`src/rtl/mem_port_arbiter.sv`:
```
// mem_port_arbiter: one single-ported memory shared by the fetch (IF) and data (MEM) ports, data first.
// Define MEM_ARB_STARVE_EN to force a fetch grant after STARVE_LIM consecutive fetch losses.
module mem_port_arbiter #(
  parameter int AW = 10,
  parameter int DW = 32,
  parameter int LAT = 1,
  parameter int STARVE_LIM = 4
) (
  input  logic          clock_i,
  input  logic          reset_i,
  input  logic          if_req_i,
  input  logic [AW-1:0] if_addr_i,
  output logic [DW-1:0] if_rdata_o,
  output logic          if_ready_o,
  input  logic          d_req_i,
  input  logic          d_we_i,
  input  logic [AW-1:0] d_addr_i,
  input  logic [DW-1:0] d_wdata_i,
  output logic [DW-1:0] d_rdata_o,
  output logic          d_ready_o,
  output logic          mem_en_o,
  output logic          mem_we_o,
  output logic [AW-1:0] mem_addr_o,
  output logic [DW-1:0] mem_wdata_o,
  input  logic [DW-1:0] mem_rdata_i,
  output logic          busy_o
);
  localparam int CW = $clog2(LAT + 1);
  typedef enum logic [1:0] {IDLE, ISSUE, WAIT, DONE} state_e;
  state_e state_q, state_d;
  logic [CW-1:0] cnt_q, cnt_d;
  logic dsel_q, dsel_d, we_q, we_d;
  logic [AW-1:0] addr_q, addr_d;
  logic [DW-1:0] wdata_q, wdata_d, if_rdata_q, d_rdata_q;
  logic mem_en_q, mem_we_q, if_ready_q, d_ready_q, busy_q;
  logic force_f, grant_d, grant_f, capture;
  assign grant_d = d_req_i && !force_f;
  assign grant_f = if_req_i && !grant_d;
  assign capture = state_q == WAIT && cnt_q == CW'(1) && !we_q;
`ifdef MEM_ARB_STARVE_EN
  localparam int SW = $clog2(STARVE_LIM + 1);
  logic [SW-1:0] starve_q, starve_d;
  assign force_f = if_req_i && starve_q == SW'(STARVE_LIM);
  always_comb begin
    starve_d = starve_q;
    if (state_q == IDLE)
      starve_d = grant_f ? '0 :
                 (grant_d && if_req_i && starve_q != SW'(STARVE_LIM)) ? starve_q + SW'(1) : starve_q;
  end
  always_ff @(posedge clock_i) begin
    if (!reset_i) starve_q <= '0;
    else starve_q <= starve_d;
  end
`else
  logic unused_starve_lim;
  assign unused_starve_lim = |STARVE_LIM;
  assign force_f = 1'b0;
`endif
  always_comb begin
    state_d = state_q;
    cnt_d = cnt_q;
    dsel_d = dsel_q;
    we_d = we_q;
    addr_d = addr_q;
    wdata_d = wdata_q;
    case (state_q)
      IDLE: if (grant_d || grant_f) begin
        state_d = ISSUE;
        dsel_d = grant_d;
        we_d = grant_d && d_we_i;
        addr_d = grant_d ? d_addr_i : if_addr_i;
        wdata_d = d_wdata_i;
      end
      ISSUE: begin
        cnt_d = CW'(LAT);
        state_d = WAIT;
      end
      WAIT: begin
        cnt_d = cnt_q - CW'(1);
        state_d = cnt_q == CW'(1) ? DONE : WAIT;
      end
      default: state_d = IDLE;
    endcase
  end
  // Outputs are registered from next state so they line up with the state they describe.
  always_ff @(posedge clock_i) begin
    if (!reset_i) begin
      state_q <= IDLE;
      cnt_q <= '0;
      dsel_q <= 1'b0;
      we_q <= 1'b0;
      addr_q <= '0;
      wdata_q <= '0;
      if_rdata_q <= '0;
      d_rdata_q <= '0;
      mem_en_q <= 1'b0;
      mem_we_q <= 1'b0;
      if_ready_q <= 1'b0;
      d_ready_q <= 1'b0;
      busy_q <= 1'b0;
    end else begin
      state_q <= state_d;
      cnt_q <= cnt_d;
      dsel_q <= dsel_d;
      we_q <= we_d;
      addr_q <= addr_d;
      wdata_q <= wdata_d;
      if (capture && dsel_q) d_rdata_q <= mem_rdata_i;
      if (capture && !dsel_q) if_rdata_q <= mem_rdata_i;
      mem_en_q <= state_d == ISSUE;
      mem_we_q <= state_d == ISSUE && we_d;
      if_ready_q <= state_d == DONE && !dsel_d;
      d_ready_q <= state_d == DONE && dsel_d;
      busy_q <= state_d != IDLE;
    end
  end
  assign if_rdata_o = if_rdata_q;
  assign if_ready_o = if_ready_q;
  assign d_rdata_o = d_rdata_q;
  assign d_ready_o = d_ready_q;
  assign mem_en_o = mem_en_q;
  assign mem_we_o = mem_we_q;
  assign mem_addr_o = addr_q;
  assign mem_wdata_o = wdata_q;
  assign busy_o = busy_q;
endmodule

```
`config.mk`:
```
export PLATFORM = ihp-sg13g2
export DESIGN_NAME = mem_port_arbiter
export DESIGN_NICKNAME = d
export VERILOG_FILES = /design/src/rtl/mem_port_arbiter.sv
export SDC_FILE = /design/constraint.sdc
export NUM_CORES = 1
export LEC_CHECK = 0
export ABC_AREA = 1
export CAP_MARGIN = 20
export CELL_PAD_IN_SITES_DETAIL_PLACEMENT = 2
export CELL_PAD_IN_SITES_GLOBAL_PLACEMENT = 2
export CORE_ASPECT_RATIO = 0.8
export CORE_UTILIZATION = 40
export CTS_BUF_LIST = sg13g2_buf_4
export CTS_CLUSTER_DIAMETER = 80
export DETAILED_ROUTE_END_ITERATION = 12
export DONT_BUFFER_PORTS = 1
export PLACE_DENSITY_LB_ADDON = 0.1
export SKIP_LAST_GASP = 1
export SLEW_MARGIN = 20
export SYNTH_ARGS = -nofsm -noshare
export SYNTH_HDL_FRONTEND = slang
export SYNTH_SLANG_ARGS = --single-unit
```
`constraint.sdc`:
```
create_clock -name clock_i -period 1.3 [get_ports clock_i]
set_input_delay 0.13 -clock clock_i [delete_from_list [all_inputs] [get_ports clock_i]]
set_output_delay 0.13 -clock clock_i [all_outputs]
set_load 0.005 [all_outputs]
```
# Word-level counts from Yosys, hierarchy flattened
# Index checks and enable logic that the tools add are counted.
[totals] ff_bits=116 latch_bits=0 mem_bits_rw=0 romBits=0 input_bits=89 out_inout_bits=111 wordCells=45 mem_count=0
[classes] add_sub_neg=1 n_mul=0 div_mod_pow=0 n_lt_le_gt_ge=0 n_eq_ne=4 shifts=0 n_mux=9 bitwise_logic=0 reduce_logical=18
[ops] cell="2-to-1 mux 10 bit" count=1
[ops] cell="logical AND 1 bit" count=9
[ops] cell="one-hot mux 2 bit (3 select lines)" count=1
[ops] cell="2-to-1 mux 1 bit" count=5
[ops] cell="== test 2 x 1 -> 1 bit (second input constant)" count=2
[ops] cell="== test 2 bit (second input constant)" count=2
[ops] cell="zero test 1 bit" count=4
[ops] cell="nonzero test 2 bit" count=2
[ops] cell="zero test 2 bit" count=1
[ops] cell="2-to-1 mux 2 bit" count=1
[ops] cell="one-hot mux 1 bit (2 select lines)" count=1
[ops] cell="AND reduction 2 bit" count=1
[ops] cell="logical OR 1 bit" count=1
[ops] cell="subtractor 1 bit (second input constant)" count=1

# Logic depth before layout (Yosys ltp)
# Gate-level depths: netlist of run 1.
[depth] word_depth=7 mapped_depth=8 ltp_nobuf=6

# Least setup slack after synthesis of run 1
# Ideal clock, no wire load.
[synth_timing] path_kind="register -> register" from="register state_q[0]" to="register d_rdata_q[1], in the netlist d_rdata_o[1]" setup_time_ns=0.120 t_arrival_ns=0.840 t_required_ns=1.180 path_slack_ns=0.341 path_stages_with_launch=8 n_path_buf=1 synth_period_minus_slack_ns=0.959 path_cell_list="dfrbpq_1 > inv_4 > nand3_1 > nor2b_2 > nand2_2 > buf_8 > nand2b_2 > nor2b_2"
[synth_via] elab_chain_len=4
[synth_lines] item="from (decl)" line_no="30" source="state_e state_q, state_d;"
[synth_lines] item="from (signal assigned)" line_no="102" source="state_q <= state_d;"
[synth_lines] item="== test 2 bit" line_no="39" source="assign capture = state_q == WAIT && cnt_q == CW'(1) && !we_q;"
[synth_lines] item="logical AND 1 bit (2 in a row)" line_no="39"
[synth_lines] item="logical AND 1 bit" line_no="108" source="if (capture && dsel_q) d_rdata_q <= mem_rdata_i;"
[synth_lines] item="to (signal assigned)" line_no="108"
[synth_lines] item="to (decl)" line_no="34" source="logic [DW-1:0] wdata_q, wdata_d, if_rdata_q, d_rdata_q;"
# Every way passes these cells.
# A chain may end at the register's enable or synchronous reset.

# Worst setup path in the final report of run 1
[layout_timing] from="register state_q[0]" to="register addr_q[1], in the netlist mem_addr_o[1]"
[layout_via] elab_chain_len=2
[layout_lines] item="zero test 2 bit" line_no="66" source="case (state_q)"
[layout_lines] item="AND reduction 2 bit (no source line)"
[layout_lines] item="to (signal assigned)" line_no="106" source="addr_q <= addr_d;"
[layout_lines] item="to (decl)" line_no="33" source="logic [AW-1:0] addr_q, addr_d;"
# Every way passes these cells.

==> flow_metrics.py, run 1 <==
metrics = {
    "route": {
        "drc": 0,
        "vias": 4600,
        "drtIter0Drc": 193,
        "vias_per_cell": 5.16,
        "wire_per_inst_um": 29.4,
        "drt-total-wl_um": 26200,
        "ant_nets": 0,
        "firstDrtPassIters": 4,
    },
    "power": {
        "p_per_area_nw_per_um2": 672,
        "ir_drop_v": 0.00857,
        "leakage_uw": 0.865,
    },
    "yosys": {
        "synth_cell_types": 19,
        "synth.cell_area_um2": 10600,
        "synthCells": 634,
        "yosys_warnings": 1,
        "avgSynthCellArea_um2": 16.7,
        "synth-seq-cells": 116,
        "yosysSeqAreaShare": 0.535,
    },
    "layout": {
        "n_antenna_cell": 0,
        "finalNonFillerCells": 891,
        "syn_to_final_growth_pct": 23.9,
        "stdcell_area_um2": 13100,
        "drive_gt1_frac": 0.203,
        "fin_nets": 970,
    },
    "cts": {
        "cts_made_buffers": 49,
        "clock_latency_ns": 0.38,
        "cts_sinks": 116,
        "htreeDepth": 5,
        "root_buffer": "buf_4",
        "clk_transition_reported_paths_ns": 0.04,
        "cts_tree": "done",
        "clk_path_buf_depth": 3,
    },
    "floorplan": {
        "start_util": 0.407,
        "die_w_um": 217,
        "core_area_um2": 26100,
        "tapCellCount": 0,
        "die_h_um": 181,
        "die_area_um2": 39200,
        "io_pins": 200,
        "rows": 38,
    },
    "sta": {
        "setup_viol": 0,
        "fin_crit_ns": 1.22,
        "fmax_mhz": 822,
        "worst_slack_ns": 0.0828,
        "rsz0062_at_grt": "true",
        "hold-worst-slack_ns": -0.154,
        "max_slew.worst_pin.slew_ns": 0.231,
        "maxSlewViolCount": 0,
        "fin_skew_ns": 0.00994,
        "hold_viol_final": 103,
        "drv_fanout": 1,
        "fin_tns_setup_ns": 0,
        "max-slew-margin-rel": 0.908,
        "min_period_over_period": 0.936,
    },
    "placed_design": {
        "gp_congestion": 0.546,
        "io_buffers": 0,
        "place_ws_ns": 0.109,
        "dp_hpwl_um": 19200,
        "place_area_um2": 11400,
        "dp_cells": 767,
    },
    "worst_hold_path": {
        "min_path_cells": 2,
        "hp-start": "reset_i",
        "min_to": "mem_wdata_o[26]",
        "min_path_type": "primary input to register",
    },
    "setup_path": {
        "start_kind": "register",
        "rrSetupSlack_ns": 0.08,
        "path_class": "register to register",
        "r2r-end": "mem_addr_o[1]",
        "r2r-start": "state_q[0]",
        "cp.required_ns": 1.56,
        "crit_fanout": 5,
        "arrival_ns": 1.47,
        "endpoint_kind": "register",
        "r2r_cells": 6,
    },
    "job": {
        "drv_cap": 0,
    },
    "outcome": {
        "violations": "negative hold slack, max-fanout violations",
        "status": "finished with violations",
    },
    "global_routing": {
        "grt_pass1_vias": 5089,
        "grt-ovfl-total": 0,
        "grt_pass1_wl_um": 38000,
        "gr-usage-all-layers": 0.0856,
        "grt_max_degree": 108,
        "antenna_found_initial": 0,
    },
}
worst max-delay path by stage:
stage	from	to	slack, ns	depth (start not counted)
finish	state_q[0]	mem_addr_o[1]	0.08	6
detailed placement	state_q[0]	if_rdata_o[10]	0.11	8
global route	state_q[0]	mem_wdata_o[27]	-0.04	8
floorplan	state_q[0]	d_rdata_o[1]	0.34	7
global placement	state_q[0]	d_rdata_o[6]	0.13	8
CTS	state_q[0]	mem_addr_o[1]	0.04	6
cell families (layout without fill, tap and decap cells):
| family | after synthesis | after routing | synth area share |
|---|---|---|---|
| other | 1 | 116 | 0.000684 |
| buffers and inverters | 132 | 274 | 0.0968 |
| AO/OA/AOI/OAI | 99 | 99 | 0.0846 |
| flip-flops | 116 | 116 | 0.535 |
| XOR/XNOR | 1 | 1 | 0.00137 |
| AND/OR/NAND/NOR | 285 | 285 | 0.281 |
flip-flops by register name, summed over array words and instances (netlist names):
register,cells
we_q,1
if_rdata_o,32
d_ready_o,1
mem_en_o,1
busy_o,1
state_q,2
dsel_q,1
mem_addr_o,10
mem_wdata_o,32
cnt_q,1
mem_we_o,1
d_rdata_o,32
if_ready_o,1
power by group:
group | internal [uW] | switching, uW | total [uW]
Combinational | 450 | 516 | 967
Sequential | 5250 | 176 | 5420
Clock | 1400 | 1040 | 2440
Total | 7100 | 1730 | 8830
metal layers:
metal | track usage | wire length [um] | vias to the layer above
Metal2 | 0.217 | 15100 | 2100
Metal3 | 0.134 | 10900 | 37
Metal1 | - | - | 2463
Metal5 | 0 | 0 | -
Metal4 | 0 | 230 | 0
metrics by stage:
step	utilization	hold slack, ns	power, uW
after floorplan	-	0.228	6060
after global placement	0.436	0.240	6250
after detailed placement	0.436	0.250	6300
after CTS	0.486	-0.149	8800
after global routing	0.504	-0.165	9220
final	0.504	-0.154	8830
cell usage in the layout, fill, tap and decap left out, drive strengths merged:
master       count
xnor2            1
o21ai           52
nand2b          65
nand2           81
a21oi           47
inv            100
dlygate4sd3     59
dfrbpq         116
buf            115
nor2b           66
and2             2
tiehi          116
nand3           65
nor2             6
cells in the mapped netlist (all sizes together):
cell      n  area [um2]
o21ai    52         472
and2      2        18.1
tiehi     1        7.26
inv      88         484
buf      44         543
nand2    81         595
nand3    65         590
xnor2     1        14.5
dfrbpq  116        5680
a21oi    47         426
nor2b    66         820
nand2b   65         916
nor2      6        43.5
critical path: stages (launching register included):
cell,delay [ns]
dfrbpq_1,0.21
nor2_1,0.14
o21ai_1,0.11
buf_1,0.14
o21ai_1,0.09
dlygate4sd3_1,0.38
a21oi_1,0.03
what timing repair did:
action | 4_1_cts | 5_1_grt
setup buffers | 0 | 1
endpoints found under the setup margin | 0 | 7
resized for setup | 0 | 1
hold endpoints to repair | 112 | 102
hold buffers | 31 | 28
area by class of cell:
cell class	count	area (um2)
Clock buffer	49	711
Clock inverter	12	65.3
Fill cell	1660	12900
Inverter	88	484
Multi-Input combinational cell	385	3900
Sequential cell	116	5680
Tie cell	116	842
Timing Repair Buffer	125	1460
No activity file was read; power rests on OpenSTA's default activity.
==> run 2: changes to the inputs <==
--- a/config.mk
+++ b/config.mk
@@ -9,7 +9,7 @@
 export CAP_MARGIN = 20
 export CELL_PAD_IN_SITES_DETAIL_PLACEMENT = 2
 export CELL_PAD_IN_SITES_GLOBAL_PLACEMENT = 2
-export CORE_ASPECT_RATIO = 0.8
+export CORE_ASPECT_RATIO = 0.7
 export CORE_UTILIZATION = 40
 export CTS_BUF_LIST = sg13g2_buf_4
 export CTS_CLUSTER_DIAMETER = 80
==> run 2 against run 1 <==
Against the previous run:
- the run ends with max-fanout violations unresolved
- clock skew decreased by 0.0025 ns
- register-to-register slack barely moved
- fmax is 6.0% lower
- clock power is essentially flat
- critical path depth increased by 2
- core utilization is 3.0 points higher
- hold slack better by 0.16 ns
- critical endpoint is now mem_addr_o[4]
- largest cell class unchanged
==> flow_metrics.py, run 2 (synthesis gave the netlist of run 1 again) <==
metrics = {
    "global_routing": {
        "grt-ovfl-total": 0,
        "antenna_found_initial": 0,
        "grt_pass1_vias": 4951,
        "gr-usage-all-layers": 0.0847,
        "grt_pass1_wl_um": 37600,
        "grt_max_degree": 108,
    },
    "layout": {
        "syn_to_final_growth_pct": 29.5,
        "final_common_cell": "tiehi",
        "finalNonFillerCells": 920,
        "n_antenna_cell": 0,
        "layout_common_cells": "tiehi, dfrbpq_1, inv_1",
        "fin_nets": 999,
        "multiInputGateArea_um2": 3900,
        "seq_area_um2": 5680,
        "drive_gt1_frac": 0.210,
        "final_util": 0.534,
        "nFillCells": 1559,
        "stdcell_area_um2": 13700,
    },
    "setup_path": {
        "r2r-start": "state_q[0]",
        "endpoint_kind": "register",
        "crit_fanout": 8,
        "path_class": "primary input to register",
        "start_kind": "primary input",
        "crit_path_start": "d_req_i",
        "arrival_ns": 1.55,
        "cp.required_ns": 1.56,
    },
    "power": {
        "ir_drop_v": 0.0136,
        "pwr-share-clk": 0.273,
        "switchingPower_uw": 1850,
        "p_int_uw": 7160,
        "pwr-share-comb": 0.124,
        "seq_power_share": 0.602,
        "leakage_uw": 0.829,
        "p_sw_frac": 0.205,
        "power_uw": 9010,
        "p_per_area_nw_per_um2": 656,
    },
    "placed_design": {
        "place_area_um2": 11400,
        "io_buffers": 0,
        "dp_cells": 758,
        "dp_hpwl_um": 19200,
        "gp_congestion": 0.527,
    },
    "route": {
        "drtIter0Drc": 212,
        "firstDrtPassIters": 4,
        "vias": 4949,
        "wire_per_inst_um": 31.5,
        "drc": 0,
        "vias_per_cell": 5.38,
        "ant_nets": 0,
        "drt-total-wl_um": 29000,
    },
    "floorplan": {
        "die_w_um": 230,
        "die_area_um2": 39300,
        "io_pins": 200,
        "start_util": 0.413,
        "die_h_um": 171,
        "core_area_um2": 25700,
        "tapCellCount": 0,
        "rows": 35,
    },
    "sta": {
        "maxSlewViolCount": 0,
        "max-slew-margin-rel": 0.896,
        "fin_crit_ns": 1.29,
        "fin_skew_ns": 0.00743,
        "drv_fanout": 2,
        "hold_viol_final": 0,
        "fmax_mhz": 772,
        "fin_tns_setup_ns": 0,
        "max_slew.worst_pin.slew_ns": 0.260,
        "min_period_over_period": 0.996,
        "setup_viol": 0,
    },
    "job": {
        "drv_cap": 0,
    },
    "outcome": {
        "violations": "max-fanout violations",
        "status": "finished with violations",
    },
    "cts": {
        "cts_tree": "done",
        "htreeDepth": 5,
        "clock_latency_ns": 0.38,
        "cts_sinks": 116,
        "root_buffer": "buf_4",
        "clk_transition_reported_paths_ns": 0.04,
        "cts_made_buffers": 49,
        "clk_path_buf_depth": 3,
    },
    "worst_hold_path": {
        "min_path_type": "primary input to register",
        "hp-start": "mem_rdata_i[14]",
    },
}
run 2: cell types whose count changed in the layout (fill, tap and decap cells not counted):
| cell | previous run | this run |
|---|---|---|
| dlygate4sd3_1 | 59 | 90 |
| buf_1 | 58 | 46 |
| buf_4 | 50 | 58 |
| buf_16 | 0 | 1 |
| buf_2 | 7 | 8 |
| dfrbpq_1 | 116 | 115 |
| dfrbpq_2 | 0 | 1 |
| nor2_1 | 6 | 5 |
| nor2_2 | 0 | 1 |
run 2: metal layers:
| metal | global-route usage | wire length, um | up-vias |
|---|---|---|---|
| Metal4 | 0 | 590 | 0 |
| Metal5 | 0 | 0 | - |
| Metal2 | 0.224 | 17200 | 2356 |
| Metal3 | 0.125 | 11200 | 78 |
| Metal1 | - | - | 2515 |
run 2: worst max-delay path, cell delays in order:
cell           delay, ns
dlygate4sd3_1       0.35
buf_1               0.15
buf_1               0.20
nand2_1             0.11
o21ai_1             0.06
dlygate4sd3_1       0.40
o21ai_1             0.08
a21oi_1             0.08
run 2: area by class of cell:
class	count	share of cell area
flip-flops and latches	116	0.414
multi-input cells	385	0.284
repair buffers	154	0.149
tie cells	116	0.0613
clock buffers	49	0.0518
inverters	88	0.0353
clock inverters	12	0.00475
run 2: power by group through the flow:
| stage | registers [uW] | clock network [uW] | logic (uW) |
|---|---|---|---|
| after floorplan | 5380 | 0 | 672 |
| after global placement | 5480 | 0 | 759 |
| after detailed placement | 5490 | 0 | 803 |
| after CTS | 5430 | 2490 | 863 |
| after global routing | 5460 | 2710 | 1230 |
| final | 5430 | 2460 | 1120 |
run 2: final timing paths:
check,endpoint,slack [ns],depth (start not counted)
setup / recovery,mem_addr_o[4],0.005,8
hold / removal,if_rdata_o[14],0.006,4
setup reg to reg,d_rdata_o[30],0.07,9
hold reg to reg,mem_wdata_o[18],0.30,2
run 2: repair_timing:
action	4_1_cts	5_1_grt
setup endpoints to repair	0	38
resized for setup	0	7
hold endpoints to repair	111	104
hold buffers	17	74
setup buffers	0	7
run 2: stage by stage:
stage	hold slack, ns	setup slack [ns]
floorplan	0.228	0.341
global placement	0.243	0.148
detailed placement	0.246	0.0741
CTS	-0.139	0.0372
global route	-0.000179	-0.0653
finish	0.00587	0.00546
==> run 3: changes to the inputs <==
--- a/config.mk
+++ b/config.mk
@@ -11,7 +11,7 @@
 export CELL_PAD_IN_SITES_GLOBAL_PLACEMENT = 2
 export CORE_ASPECT_RATIO = 0.7
 export CORE_UTILIZATION = 40
-export CTS_BUF_LIST = sg13g2_buf_4
+export CTS_BUF_LIST = sg13g2_buf_8
 export CTS_CLUSTER_DIAMETER = 80
 export DETAILED_ROUTE_END_ITERATION = 12
 export DONT_BUFFER_PORTS = 1
==> run 3 against run 2 <==
Against the previous run:
- the run ends with negative hold slack, max-fanout violations unresolved
- via count fell by 8.8%
- final cell count fell by 6.3%
- routed wire length fell by 8.4%
- fmax rose by 6.7%
- combinational power fell by 16%
- sequential cell count did not move
- critical path depth fell by 2
- clock power rose by 67%
- worst setup slack improved by 0.081 ns
- core utilization fell by 1.8 points
- critical path type is now register to register
- highest routed layer unchanged
==> flow_metrics.py, run 3 (synthesis gave the netlist of run 1 again) <==
metrics = {
    "floorplan": {
        "start_util": 0.413,
        "tapCellCount": 0,
        "io_pins": 200,
        "core_area_um2": 25700,
        "die_h_um": 171,
        "rows": 35,
        "die_w_um": 230,
        "die_area_um2": 39300,
    },
    "global_routing": {
        "gr-usage-all-layers": 0.0869,
        "grt_pass1_vias": 4975,
        "grt_max_degree": 108,
        "grt-ovfl-total": 0,
        "antenna_found_initial": 0,
        "grt_pass1_wl_um": 38500,
    },
    "layout": {
        "layout_common_cells": "dfrbpq_1, tiehi, inv_1",
        "n_antenna_cell": 0,
        "nFillCells": 1581,
        "finalNonFillerCells": 862,
        "drive_gt1_frac": 0.225,
        "multiInputGateArea_um2": 3900,
        "seq_area_um2": 5680,
        "fin_nets": 941,
        "syn_to_final_growth_pct": 25.1,
    },
    "job": {
        "drv_cap": 0,
    },
    "route": {
        "ant_nets": 0,
        "drc": 0,
        "firstDrtPassIters": 5,
        "drt-total-wl_um": 26600,
        "drtIter0Drc": 151,
        "vias": 4512,
        "vias_per_cell": 5.23,
        "wire_per_inst_um": 30.8,
    },
    "cts": {
        "htreeDepth": 5,
        "clock_latency_ns": 0.30,
        "clk_transition_reported_paths_ns": 0.02,
        "cts_tree": "done",
        "cts_made_buffers": 49,
        "root_buffer": "buf_8",
        "clk_path_buf_depth": 3,
        "cts_sinks": 116,
    },
    "sta": {
        "hold_viol_final": 60,
        "hold-worst-slack_ns": -0.0453,
        "min_period_over_period": 0.933,
        "rsz0062_at_grt": "true",
        "max_slew.worst_pin.slew_ns": 0.745,
        "fin_skew_ns": 0.00519,
        "max-slew-margin-rel": 0.703,
        "fin_crit_ns": 1.21,
        "maxSlewViolCount": 0,
        "drv_fanout": 2,
        "fmax_mhz": 824,
        "setup_viol": 0,
        "worst_slack_ns": 0.0866,
    },
    "placed_design": {
        "gp_congestion": 0.527,
        "dp_hpwl_um": 19200,
        "io_buffers": 0,
        "place_ws_ns": 0.0741,
        "dp_cells": 758,
    },
    "setup_path": {
        "cp.required_ns": 1.47,
        "critPathCapture": "mem_wdata_o[9]",
        "start_kind": "register",
        "path_class": "register to register",
        "rrSetupSlack_ns": 0.09,
        "crit_fanout": 7,
        "crit_path_start": "state_q[0]",
        "endpoint_kind": "register",
        "r2r_cells": 6,
        "r2r-end": "mem_wdata_o[9]",
        "r2r-start": "state_q[0]",
        "arrival_ns": 1.39,
    },
    "worst_hold_path": {
        "hp-start": "reset_i",
        "min_path_type": "primary input to register",
    },
    "power": {
        "leakage_uw": 0.855,
        "p_int_uw": 8450,
        "power_uw": 10500,
        "seq_power_share": 0.518,
        "p_sw_frac": 0.194,
        "pwr-share-comb": 0.090,
        "switchingPower_uw": 2030,
        "pwr-share-clk": 0.392,
        "p_per_area_nw_per_um2": 790,
        "ir_drop_v": 0.0183,
    },
    "outcome": {
        "status": "finished with violations",
        "violations": "negative hold slack, max-fanout violations",
    },
}
-- run 3: timing repair --
action                                 CTS  global route
setup endpoints to repair                0            38
resized for setup                        0             8
endpoints found under the hold margin   60            31
setup buffers                            0             4
hold buffers                            30             9
-- run 3: through the flow --
step	instance area (um2)	util	setup TNS, ns
3_5_place_dp	11400	0.441	0
6_report	13300	0.516	0
3_3_place_gp	11400	0.441	0
5_1_grt	13300	0.516	-0.381
4_1_cts	13100	0.508	0
2_1_floorplan	11400	-	0
-- run 3: final cells by class --
class	count	share of cell area
sequential	116	0.428
multi-input combinational	385	0.294
clock buffer	49	0.0870
timing repair buffer	96	0.0866
tie	116	0.0634
inverter	88	0.0365
clock inverter	12	0.00492
-- run 3: metal layers --
metal	up-vias	routed length, um	part of all wire	global-route usage
Metal1	2405	-	-	-
Metal4	0	309	0.012	0
Metal5	-	0	0	0
Metal3	44	10500	0.40	0.126
Metal2	2063	15700	0.59	0.232
-- run 3: worst min path at each step --
stage	end	slack, ns	cells after the start
after floorplan	mem_we_o	0.23	2
after global placement	mem_we_o	0.24	2
after detailed placement	mem_we_o	0.25	2
after CTS	mem_wdata_o[6]	-0.05	2
after global routing	if_rdata_o[15]	0.01	2
final	if_rdata_o[17]	-0.05	2
-- run 3: critical path, cell delays in order (launching register included) --
cell,delay [ns]
dfrbpq_1,0.23
nor2_2,0.09
o21ai_1,0.09
buf_4,0.17
o21ai_1,0.06
dlygate4sd3_1,0.38
a21oi_1,0.06
-- run 3: power by group through the flow --
stage / logic [uW] / clock network, uW / registers (uW)
5_1_grt: 1060 / 4360 / 5470
3_3_place_gp: 759 / 0 / 5480
3_5_place_dp: 803 / 0 / 5490
2_1_floorplan: 672 / 0 / 5380
6_report: 944 / 4100 / 5440
4_1_cts: 875 / 4150 / 5450
